<file path="config.mk">
export PLATFORM = asap7
export DESIGN_NAME = sram_access_seq
export DESIGN_NICKNAME = d
export VERILOG_FILES = /design/src/rtl/sram_access_seq.sv
export SDC_FILE = /design/constraint.sdc
export NUM_CORES = 1
export LEC_CHECK = 0
export BUFFER_PORTS_ARGS = -buffer_cell BUFx2_ASAP7_75t_R
export CAP_MARGIN = 25
export CORE_ASPECT_RATIO = 0.75
export CORE_MARGIN = 1
export CORE_UTILIZATION = 32
export CORNER = BC
export DETAILED_ROUTE_END_ITERATION = 8
export SLEW_MARGIN = 20
export SYNTH_ARGS = -nofsm -noshare
export SYNTH_HDL_FRONTEND = slang
export SYNTH_SLANG_ARGS = --single-unit
</file>
<file path="constraint.sdc">
# times in ps, capacitances in fF
create_clock -name clk -period 410 [get_ports clk]
set_clock_uncertainty 5 [all_clocks]
set_input_delay 41 -clock clk [delete_from_list [all_inputs] [get_ports clk]]
set_output_delay 41 -clock clk [all_outputs]
set_load 5 [all_outputs]
</file>
<file path="src/rtl/sram_access_seq.sv">
// SRAM access sequencer: address pointer, command decode and registered CE/OE/WE strobes.
// Optional macro SRAM_AUTOINC_EN enables post-increment of the pointer for READ_INC/WRITE_INC.
module sram_access_seq #(
  parameter int unsigned ADDR_W  = 21,
  parameter int unsigned DATA_W  = 8,
  parameter int unsigned RD_WAIT = 2,
  parameter int unsigned WR_WAIT = 2
) (
  input  logic              clk,
  input  logic              rst,
  input  logic [ADDR_W-1:0] addr_in,
  input  logic [2:0]        cmd,
  input  logic              cmd_valid,
  input  logic [DATA_W-1:0] wr_data,
  output logic [DATA_W-1:0] rd_data,
  output logic              busy,
  output logic              done,
  output logic              cmd_ovr,
  output logic [ADDR_W-1:0] sram_addr,
  output logic [DATA_W-1:0] sram_dout,
  output logic              sram_doe,
  input  logic [DATA_W-1:0] sram_din,
  output logic              sram_ce_n,
  output logic              sram_oe_n,
  output logic              sram_we_n
);

  localparam logic [2:0] CmdLoad     = 3'b001;
  localparam logic [2:0] CmdRead     = 3'b010;
  localparam logic [2:0] CmdWrite    = 3'b011;
  localparam logic [2:0] CmdReadInc  = 3'b100;
  localparam logic [2:0] CmdWriteInc = 3'b101;

  typedef enum logic [1:0] {StIdle, StSetup, StStrobe, StHold} state_e;

  state_e            state_q, state_d;
  logic [3:0]        cnt_q, cnt_d;
  logic              wr_q, wr_d;
  logic [ADDR_W-1:0] ptr_q, ptr_d;
  logic [DATA_W-1:0] rd_data_q, rd_data_d;
  logic [DATA_W-1:0] dout_q, dout_d;
  logic              busy_q, busy_d;
  logic              done_q, done_d;
  logic              ovr_q, ovr_d;
  logic              doe_q, doe_d;
  logic              ce_n_q, ce_n_d;
  logic              oe_n_q, oe_n_d;
  logic              we_n_q, we_n_d;
`ifdef SRAM_AUTOINC_EN
  logic              inc_q, inc_d;
`endif

  always_comb begin
    state_d   = state_q;
    cnt_d     = cnt_q;
    wr_d      = wr_q;
    ptr_d     = ptr_q;
    rd_data_d = rd_data_q;
    dout_d    = dout_q;
    ovr_d     = ovr_q;
    done_d    = 1'b0;
`ifdef SRAM_AUTOINC_EN
    inc_d     = inc_q;
`endif

    unique case (state_q)
      StIdle: begin
        if (cmd_valid) begin
          case (cmd)
            CmdLoad: begin
              ptr_d  = addr_in;
              ovr_d  = 1'b0;
              done_d = 1'b1;
            end
            CmdRead, CmdReadInc: begin
              state_d = StSetup;
              wr_d    = 1'b0;
`ifdef SRAM_AUTOINC_EN
              inc_d   = (cmd == CmdReadInc);
`endif
            end
            CmdWrite, CmdWriteInc: begin
              state_d = StSetup;
              wr_d    = 1'b1;
              dout_d  = wr_data;
`ifdef SRAM_AUTOINC_EN
              inc_d   = (cmd == CmdWriteInc);
`endif
            end
            default: ;
          endcase
        end
      end
      StSetup: begin
        state_d = StStrobe;
        cnt_d   = wr_q ? 4'(WR_WAIT - 1) : 4'(RD_WAIT - 1);
      end
      StStrobe: begin
        if (cnt_q == 4'd0) begin
          state_d = StHold;
          if (!wr_q) rd_data_d = sram_din;
        end else begin
          cnt_d = cnt_q - 4'd1;
        end
      end
      StHold: begin
        state_d = StIdle;
`ifdef SRAM_AUTOINC_EN
        if (inc_q) ptr_d = ptr_q + {{(ADDR_W-1){1'b0}}, 1'b1};
`endif
      end
      default: state_d = StIdle;
    endcase

    // Any command outside IDLE, including the HOLD/done cycle, is dropped.
    if (cmd_valid && (state_q != StIdle)) ovr_d = 1'b1;

    // Strobes are decoded from the next state so every pin comes straight from a flop.
    busy_d = (state_d != StIdle);
    ce_n_d = (state_d == StIdle);
    doe_d  = (state_d != StIdle) && wr_d;
    oe_n_d = !((state_d == StStrobe) && !wr_d);
    we_n_d = !((state_d == StStrobe) && wr_d);
    if (state_d == StHold) done_d = 1'b1;
  end

  always_ff @(posedge clk or posedge rst) begin
    if (rst) begin
      state_q   <= StIdle;
      cnt_q     <= 4'd0;
      wr_q      <= 1'b0;
      ptr_q     <= '0;
      rd_data_q <= '0;
      dout_q    <= '0;
      busy_q    <= 1'b0;
      done_q    <= 1'b0;
      ovr_q     <= 1'b0;
      doe_q     <= 1'b0;
      ce_n_q    <= 1'b1;
      oe_n_q    <= 1'b1;
      we_n_q    <= 1'b1;
`ifdef SRAM_AUTOINC_EN
      inc_q     <= 1'b0;
`endif
    end else begin
      state_q   <= state_d;
      cnt_q     <= cnt_d;
      wr_q      <= wr_d;
      ptr_q     <= ptr_d;
      rd_data_q <= rd_data_d;
      dout_q    <= dout_d;
      busy_q    <= busy_d;
      done_q    <= done_d;
      ovr_q     <= ovr_d;
      doe_q     <= doe_d;
      ce_n_q    <= ce_n_d;
      oe_n_q    <= oe_n_d;
      we_n_q    <= we_n_d;
`ifdef SRAM_AUTOINC_EN
      inc_q     <= inc_d;
`endif
    end
  end

  assign rd_data   = rd_data_q;
  assign busy      = busy_q;
  assign done      = done_q;
  assign cmd_ovr   = ovr_q;
  assign sram_addr = ptr_q;
  assign sram_dout = dout_q;
  assign sram_doe  = doe_q;
  assign sram_ce_n = ce_n_q;
  assign sram_oe_n = oe_n_q;
  assign sram_we_n = we_n_q;

endmodule
</file>
==> results of run 1 <==
where the power goes:
part / internal (mW) / switching, mW
registers: 0.317 / 0.0490
clock network: 0.0581 / 0.0592
logic: 0.213 / 0.319
cells by family after synthesis:
family	after synthesis
and+or+nand+nor	51
DFF	51
buffers and inverters	74
AOI/OAI and AO/OA	60
other	1
xor gates and xnor gates	3
state kept, by name, summed over array words and instances (netlist names):
| name | cells |
|---|---|
| busy | 1 |
| cmd_ovr | 1 |
| cnt_q | 4 |
| done | 1 |
| rd_data | 8 |
| sram_addr | 21 |
| sram_ce_n | 1 |
| sram_doe | 1 |
| sram_dout | 8 |
| sram_oe_n | 1 |
| sram_we_n | 1 |
| state_q | 2 |
| wr_q | 1 |
worst max path at each step:
stage / start / end / slack, ps / cells past startpoint
3_5_place_dp: cmd_valid / sram_addr[7] / 167 / 4
3_3_place_gp: cmd_valid / sram_addr[9] / 171 / 4
5_1_grt: state_q[1] / sram_addr[6] / 164 / 3
4_1_cts: state_q[1] / sram_addr[5] / 177 / 3
2_1_floorplan: rst / sram_ce_n / 226 / 1
6_report: state_q[1] / sram_addr[7] / 173 / 3
cells in the final DEF, fill, tap and decap left out, drive strengths merged:
cell,instances
OA21,30
NOR3,1
AO32,1
AND4,10
DFFASRHQN,51
XNOR2,2
OR3,1
INV,61
OR2,2
AO22,2
AND3,4
BUF,94
AO21,14
NAND3,1
XOR2,1
AO211,1
OA211,1
NAND2,7
TIEHI,51
AOI21,10
AOI211,1
AND2,3
OR4,22
critical path: cells and delay by family, from the launching register on:
kind,cells,cell delay [ps]
AND/OR/NAND/NOR,2,114
flip-flops,1,71
AO/OA/AOI/OAI,1,36
routing by layer:
layer | wire, µm | vias to the layer above
M6 | 0 | 0
M2 | 333 | 1429
M3 | 283 | 189
M5 | 41 | 0
M4 | 107 | 39
M7 | 0 | -
M1 | - | 990
stage by stage:
stage | instances | util, % | power [mW] | setup slack [ps] | hold WS, ps
2_1_floorplan | 290 | - | 0.797 | 226 | 33.1
3_3_place_gp | 429 | 41.4 | 0.904 | 171 | 34.2
3_5_place_dp | 429 | 41.4 | 0.906 | 167 | 34.5
4_1_cts | 437 | 42.3 | 1.02 | 177 | 4.08
5_1_grt | 437 | 42.3 | 1.05 | 164 | 2.83
6_report | 437 | 42.3 | 1.01 | 173 | 4.36
cell type report:
| type | count | area, µm² |
|---|---|---|
| multi-input cells | 114 | 12.3 |
| clock inverters | 1 | 0.0729 |
| clock buffers | 7 | 0.919 |
| flip-flops and latches | 51 | 19.3 |
| inverters | 60 | 2.65 |
| well taps | 66 | 1.92 |
| tie cells | 51 | 2.23 |
| repair buffers | 87 | 6.42 |
| fillers | 583 | 62.4 |
==> impl_metrics.yaml, run 1 <==
placement:
  hpwl_um: 577
  postPlaceCellArea_um2: 44.8
  routabilityCongestion: 0.561
  port-buffer-count: 86
clocking:
  cts_max_path_buffers: 2
  cts_sinks: 51
  tritoncts: "done"
  h-tree-depth: 2
  path_clk_slew_ps: 21
  clk_latency_ps: 43
  numCtsBuffers: 5
  postCtsSetupRepairBufs: 0
  cts_root_buf: "BUFx4"
  cts.hold.buffers_added: 0
  ctsResizeCount: 0
floorplan:
  die_h_um: 11.1
  fp.dieW_um: 14.2
  rows: 33
  start_util_pct: 32.9
  core_um2: 108
  boundaryPins: 87
  die_area_um2: 158
outcome:
  status: "complete, no violations"
critical_path:
  cp-start-kind: "flop"
  cp_cell_sequence: "NAND2x2 -> NOR3x1 -> OA21x2"
  ff2ff_setup_slack_ps: 173
  r2r_cells: 3
  cpMaxStageDelayCell: "DFFASRHQNx1"
  r2r_start: "state_q[1]"
  r2r-end: "sram_addr[7]"
  critPathKind: "reg -> reg"
  critPathMaxStageDelay_ps: 71
  required_ps: 445
  cp_max_fo: 23
  critPathArrivalTime_ps: 272
  cp-end-kind: "flop"
synth:
  yosysUniqueCellTypes: 29
  yosys.area_share.xor_xnor_pct: 1.35
  synth_top_area_share_pct: 54.2
  synthFlopType: "DFFASRHQNx1"
  async_flop_share_pct: 100
  synthTopCellsByCount: "INVx1, DFFASRHQNx1, OA21x2, OR4x1, AO21x1"
  synth_area_per_cell_um2: 0.149
  ys_seq_area_share_pct: 54.2
  synth_comb_area_leader: "compound AO/OA/AOI/OAI gates"
  synth_area_leaders: "DFFASRHQNx1, OA21x2, INVx1, OR4x1, AO21x1"
  synth_adder_area_share_pct: 0
  synth_cells: 240
  synth-simple-area-share_pct: 15.2
  synth_top_area_cell: "DFFASRHQNx1"
  synth_compound_area_share_pct: 17.8
  yosysWarnings: 1
  synthesis.area_um2: 35.7
  ys_ff_latch: 51
  synth.most_common_cell: "INVx1"
hold_path:
  hold_start: "wr_data[7]"
  hold_path_end: "sram_dout[7]"
  hold_path_class: "in -> reg"
  hold_depth: 2
timing:
  hold_violations: 0
  fin_setup_tns_ps: 0
  final.period_utilization_pct: 57.8
  rsz0062_at_grt: "false"
  setup_viol: 0
  fmax_ghz: 4.22
  worst_pin_slew_ps: 146
  drv_slew: 0
  relSlewSlack_pct: 54.5
  layout_min_cycle_time_ps: 237
route:
  wl_per_cell_um: 1.75
  postRouteAntennaNets: 0
  drtIter0Drc: 48
  vias: 2647
  drc: 0
  wirelength_um: 765
  dr.pass1.iters: 3
  vias_per_cell: 6.06
pwr:
  pwr_density_cell_nw_per_um2: 22100
  leakage_nw: 20.4
  ir_drop_v: 0.00394
final_layout:
  drive_above_1_share_pct: 38.0
  fin_area_um2: 45.8
  area_growth_pct: 28.5
  finalNetCount: 413
  antenna_cells: 0
global_route:
  grt-busiest-layer: "M2"
  grt_max_degree: 31
  m2_usage_pct: 15.0
  grt_pass1_wl_um: 1180
  overflow: 0
  grt_pass1_vias: 2428
  gr-usage-m3_pct: 8.82
  use_m4_pct: 3.45
  grtUsageTotal_pct: 5.92
run:
  maxCapViolCount: 0
Power figures use the tool's default switching activity.
==> run 2: changes to the inputs <==
--- a/config.mk
+++ b/config.mk
@@ -5,6 +5,7 @@
 export SDC_FILE = /design/constraint.sdc
 export NUM_CORES = 1
 export LEC_CHECK = 0
+export ABC_AREA = 1
 export BUFFER_PORTS_ARGS = -buffer_cell BUFx2_ASAP7_75t_R
 export CAP_MARGIN = 25
 export CORE_ASPECT_RATIO = 0.75
==> constraint.sdc (replaced) <==
# times in ps, capacitances in fF
create_clock -name clk -period 220 [get_ports clk]
set_clock_uncertainty 5 [all_clocks]
set_input_delay 22 -clock clk [delete_from_list [all_inputs] [get_ports clk]]
set_output_delay 22 -clock clk [all_outputs]
set_load 5 [all_outputs]
==> run 2 against run 1 <==
Critical path depth is 3 higher. Cell count is 23% higher. Synthesized cell count is 4.6% higher. Power is 89% higher. Clock-buffer cell count is 2 lower. Sequential power is 93% higher. Critical path type unchanged. Largest cell class unchanged.
==> impl_metrics.yaml, run 2 <==
outcome:
  status: "complete, no violations"
timing:
  rsz0062_at_grt: "false"
  fin_setup_tns_ps: 0
  final.period_utilization_pct: 86.0
  layout_min_cycle_time_ps: 189
  drv_slew: 0
  setup_viol: 0
  relSlewSlack_pct: 79.8
  fmax_ghz: 5.29
  hold_violations: 0
  worst_pin_slew_ps: 64.6
route:
  vias_per_cell: 5.28
  wl_m2_um: 329
  drc: 0
  wirelength_um: 787
  wl_per_cell_um: 1.47
  drtIter0Drc: 53
  vias: 2838
  dr.pass1.iters: 2
  m4_length_um: 83
  postRouteAntennaNets: 0
  routed.top_layer: "M5"
  route.m3.wl_um: 342
synth:
  synth_top_area_share_pct: 50.2
  yosysWarnings: 1
  synth_area_leaders: "DFFASRHQNx1, AOI21x1, NAND3x1, NAND2x1, INVx1"
  synth_top_area_cell: "DFFASRHQNx1"
  synthFlopType: "DFFASRHQNx1"
  ys_seq_area_share_pct: 50.2
  synth.most_common_cell: "INVx1"
  synth_cells: 251
  synthTopCellsByCount: "INVx1, DFFASRHQNx1, NAND2x1, AOI21x1, NOR2x1"
  yosysUniqueCellTypes: 23
  ys_ff_latch: 51
  synth_area_per_cell_um2: 0.153
  synthesis.area_um2: 38.5
  async_flop_share_pct: 100
clocking:
  ctsResizeCount: 0
  numCtsBuffers: 5
  h-tree-depth: 2
  tritoncts: "done"
  cts_max_path_buffers: 2
  cts.hold.buffers_added: 75
  path_clk_slew_ps: 21
  clk_latency_ps: 44
  cts_sinks: 51
  cts_root_buf: "BUFx4"
  postCtsSetupRepairBufs: 0
critical_path:
  cp_max_fo: 10
  cp-start-kind: "flop"
  critPathKind: "reg -> reg"
  critPathArrivalTime_ps: 216
  cp-end-kind: "flop"
  ff2ff_setup_slack_ps: 31
  required_ps: 246
global_route:
  overflow: 0
  grt_pass1_vias: 2918
  grt_max_degree: 24
  grt_pass1_wl_um: 1330
  grtUsageTotal_pct: 5.97
final_layout:
  finalNetCount: 512
  fillers: 613
  multi_input_area_um2: 15.6
  largest_reg_flops: 21
  antenna_cells: 0
  fin_cells: 537
  mostFrequentLayoutCell: "BUFx2"
  drive_above_1_share_pct: 41.8
  ff_latch_area_um2: 19.3
  area_growth_pct: 43.0
  final_cell_mix: "BUFx2, INVx1, DFFASRHQNx1, TIEHIx1, NAND2x1"
run:
  maxCapViolCount: 0
placement:
  routabilityCongestion: 0.541
  placed_cells: 455
  hpwl_um: 592
  port-buffer-count: 86
floorplan:
  die_area_um2: 169
  fp.dieW_um: 14.7
  rows: 34
  boundaryPins: 87
  core_um2: 116
  die_h_um: 11.5
  start_util_pct: 33.2
pwr:
  leakage_nw: 26.1
  pwr_density_cell_nw_per_um2: 34900
  ir_drop_v: 0.00652
hold_path:
  hold_path_class: "in -> reg"
## run 2: cell types whose count changed in the layout (fill, tap and decap cells not counted), sizes merged, moves of 10 or more
cell | previous run | this run
NAND2 | 7 | 32
OA21 | 30 | 1
BUF | 94 | 174
NOR2 | 0 | 27
OR4 | 22 | 0
AND4 | 10 | 0
AO21 | 14 | 1
NAND3 | 1 | 20
AOI21 | 10 | 27
OAI21 | 0 | 19
## run 2: metal layers
| metal | track usage [%] | up-vias |
|---|---|---|
| M5 | 1.71 | 0 |
| M6 | 0 | 0 |
| M4 | 2.46 | 40 |
| M7 | 0 | - |
| M1 | - | 1141 |
| M3 | 10.9 | 149 |
| M2 | 14.4 | 1508 |
## run 2: worst max-delay path, cell delays in order, from the launching register on
cell,delay [ps]
DFFASRHQNx1,58
INVx1,24
NAND2x2,21
NOR2x1,18
NAND2x2,27
OAI21x1,12
NAND2x1,9
## run 2: stage by stage
stage	power, mW	hold slack (ps)	instance area [µm²]	util (%)	setup WS [ps]
2_1_floorplan	1.49	18.5	40.7	-	45.3
3_3_place_gp	1.73	31.0	48.9	42.1	38.0
3_5_place_dp	1.74	30.9	48.9	42.1	34.5
4_1_cts	1.94	0.0770	55.0	47.4	31.6
5_1_grt	2.00	0.320	55.0	47.4	22.4
6_report	1.92	0.441	55.0	47.4	30.8
## run 2: worst paths after layout
kind | cells after the start | end | start
max | 6 | rd_data[7] | state_q[1]
min | 4 | sram_dout[1] | cmd[0]
max reg2reg | 6 | rd_data[7] | state_q[1]
min reg2reg | 1 | sram_addr[12] | sram_addr[12]
max in group asynchronous | 5 | sram_ce_n | rst
min in group asynchronous | 4 | rd_data[7] | rst
## run 2: final cells by class
class | count | share of cell area, %
Timing Repair Buffer | 169 | 22.8
Clock buffer | 5 | 0.927
Tap cell | 68 | 3.60
Clock inverter | 2 | 0.291
Multi-Input combinational cell | 134 | 28.4
Sequential cell | 51 | 35.1
Inverter | 57 | 4.80
Tie cell | 51 | 4.05
## run 2: power by group
group	internal, mW	leakage (nW)	total, mW	switching (mW)
Combinational	0.360	19.5	1.04	0.683
Sequential	0.595	6.07	0.705	0.110
Clock	0.0605	0.495	0.174	0.114
## run 2: cell families after synthesis
logic type	after synthesis	share of synthesized area (%)
AO/OA/AOI/OAI	49	14.7
XOR/XNOR	4	1.67
buffers and inverters	65	9.09
flip-flops	51	50.2
other	1	0.114
AND/OR/NAND/NOR	81	24.2
==> run 3: changes to the inputs <==
--- a/config.mk
+++ b/config.mk
@@ -13,6 +13,7 @@
 export CORE_UTILIZATION = 32
 export CORNER = BC
 export DETAILED_ROUTE_END_ITERATION = 8
+export GPL_TIMING_DRIVEN = 0
 export SLEW_MARGIN = 20
 export SYNTH_ARGS = -nofsm -noshare
 export SYNTH_HDL_FRONTEND = slang
==> constraint.sdc (replaced) <==
# times in ps, capacitances in fF
create_clock -name clk -period 220 [get_ports clk]
set_clock_uncertainty 5 [all_clocks]
set_input_delay 11 -clock clk [delete_from_list [all_inputs] [get_ports clk]]
set_output_delay 11 -clock clk [all_outputs]
set_load 5 [all_outputs]
==> run 3 against run 2 <==
Die area is the same. Worst hold slack gained 0.92 ps. Cell count grew 8.9%. Non-clock buffer count grew 48. Setup slack lost 3.4 ps. Sequential power shrank 2%.
==> impl_metrics.yaml, run 3 (synthesized netlist as in run 2, its figures left out) <==
outcome:
  status: "complete, no violations"
final_layout:
  ff_latch_area_um2: 19.3
  fillers: 624
  multi_input_area_um2: 15.6
  final_cell_mix: "BUFx2, INVx1, DFFASRHQNx1, TIEHIx1, NAND2x1"
  fin_cells: 585
  antenna_cells: 0
  drive_above_1_share_pct: 47.4
  area_growth_pct: 52.8
  finalNetCount: 560
  largest_reg_flops: 21
  mostFrequentLayoutCell: "BUFx2"
  fin_area_um2: 58.8
  utilization_pct: 50.7
floorplan:
  die_area_um2: 169
  rows: 34
  die_h_um: 11.5
  boundaryPins: 87
  fp.dieW_um: 14.7
  core_um2: 116
  start_util_pct: 33.2
critical_path:
  required_ps: 247
  critPathArrivalTime_ps: 219
  r2r_start: "state_q[1]"
  ff2ff_setup_slack_ps: 27
  critPathKind: "reg -> reg"
  cp-start-kind: "flop"
  r2r_cells: 6
  cp_max_fo: 10
  cp-end-kind: "flop"
  r2r-end: "rd_data[4]"
pwr:
  leakage_nw: 29.8
  ir_drop_v: 0.00664
  pwr_density_cell_nw_per_um2: 33500
global_route:
  grt_pass1_wl_um: 1400
  grt_pass1_vias: 3034
  grtUsageTotal_pct: 6.28
  grt_max_degree: 32
  overflow: 0
route:
  dr.pass1.iters: 3
  drc: 0
  wl_per_cell_um: 1.45
  vias_per_cell: 5.28
  wirelength_um: 850
  vias: 3088
  postRouteAntennaNets: 0
  drtIter0Drc: 26
placement:
  routabilityCongestion: 0.525
  place_ws_ps: 32.3
  placed_cells: 455
  port-buffer-count: 85
  hpwl_um: 572
  postPlaceCellArea_um2: 49.2
hold_path:
  hold_path_end: "rd_data[7]"
  hold_path_class: "in -> reg"
  hold_start: "sram_din[7]"
  hold_depth: 5
clocking:
  numCtsBuffers: 5
  cts_root_buf: "BUFx4"
  tritoncts: "done"
  cts_sinks: 51
  path_clk_slew_ps: 22
  postCtsSetupRepairBufs: 0
  clk_latency_ps: 44
  h-tree-depth: 2
  cts_max_path_buffers: 2
timing:
  worst_pin_slew_ps: 66.4
  relSlewSlack_pct: 79.2
  setup_viol: 0
  fmax_ghz: 5.19
  fin_setup_tns_ps: 0
  final.period_utilization_pct: 87.5
  layout_min_cycle_time_ps: 193
  rsz0062_at_grt: "false"
  drv_slew: 0
  setup_slack_ps: 27.4
  hold_violations: 0
run:
  maxCapViolCount: 0
[run 3: cell types whose count changed in the layout (fill, tap and decap cells not counted), sizes merged]
cell  change
BUF      +48
[run 3: final cells by class]
type,count,share of cell area [%]
Buffer,8,1.46
Inverter,57,4.51
Tie cell,51,3.79
Clock inverter,2,0.273
Multi-Input combinational cell,134,26.5
Clock buffer,5,0.867
Sequential cell,51,32.9
Tap cell,68,3.37
Timing Repair Buffer,209,26.3
[run 3: critical path, cell delays in order, from the launching register on]
cell and delay, ps:
DFFASRHQNx1 60, INVx1 24, NAND2x2 21, NOR2x1 18, NAND2x2 27, OAI21x1 12, NAND2x1 9
[run 3: timing repair]
item / in CTS / in global routing
endpoints found under the setup margin: 0 / 0
hold endpoints to repair: 62 / 12
resized for setup: 0 / 0
hold buffers: 103 / 20
[run 3: worst max-delay path by stage]
stage / startpoint / depth (start not counted) / slack (ps) / endpoint
2_1_floorplan: state_q[1] / 6 / 45 / rd_data[0]
3_3_place_gp: rst / 2 / 12 / sram_ce_n
3_5_place_dp: state_q[1] / 6 / 32 / rd_data[4]
4_1_cts: state_q[1] / 6 / 28 / rd_data[4]
5_1_grt: state_q[1] / 6 / 20 / rd_data[7]
6_report: state_q[1] / 6 / 27 / rd_data[4]
[run 3: report_power, final]
| group | switching (mW) | leakage [nW] | total [mW] | internal [mW] |
|---|---|---|---|---|
| logic | 0.705 | 23.3 | 1.10 | 0.396 |
| registers | 0.0979 | 6.07 | 0.693 | 0.595 |
| clock network | 0.116 | 0.495 | 0.177 | 0.0606 |
| total | 0.919 | 29.8 | 1.97 | 1.05 |
[run 3: layer usage]
layer / track usage, % / part of all wire (%) / routed length [µm]
M4: 2.58 / 11 / 91
M7: 0 / 0 / 0
M3: 12.1 / 47 / 403
M6: 0 / 0 / 0
M5: 1.73 / 3.4 / 29
M2: 14.4 / 38 / 326
[run 3: per-stage QoR]
step / power [mW] / hold slack (ps)
global route: 2.05 / 0.325
detailed placement: 1.74 / 20.4
floorplan: 1.49 / 7.49
CTS: 1.98 / -24.4
global placement: 1.73 / 20.1
finish: 1.97 / 1.36
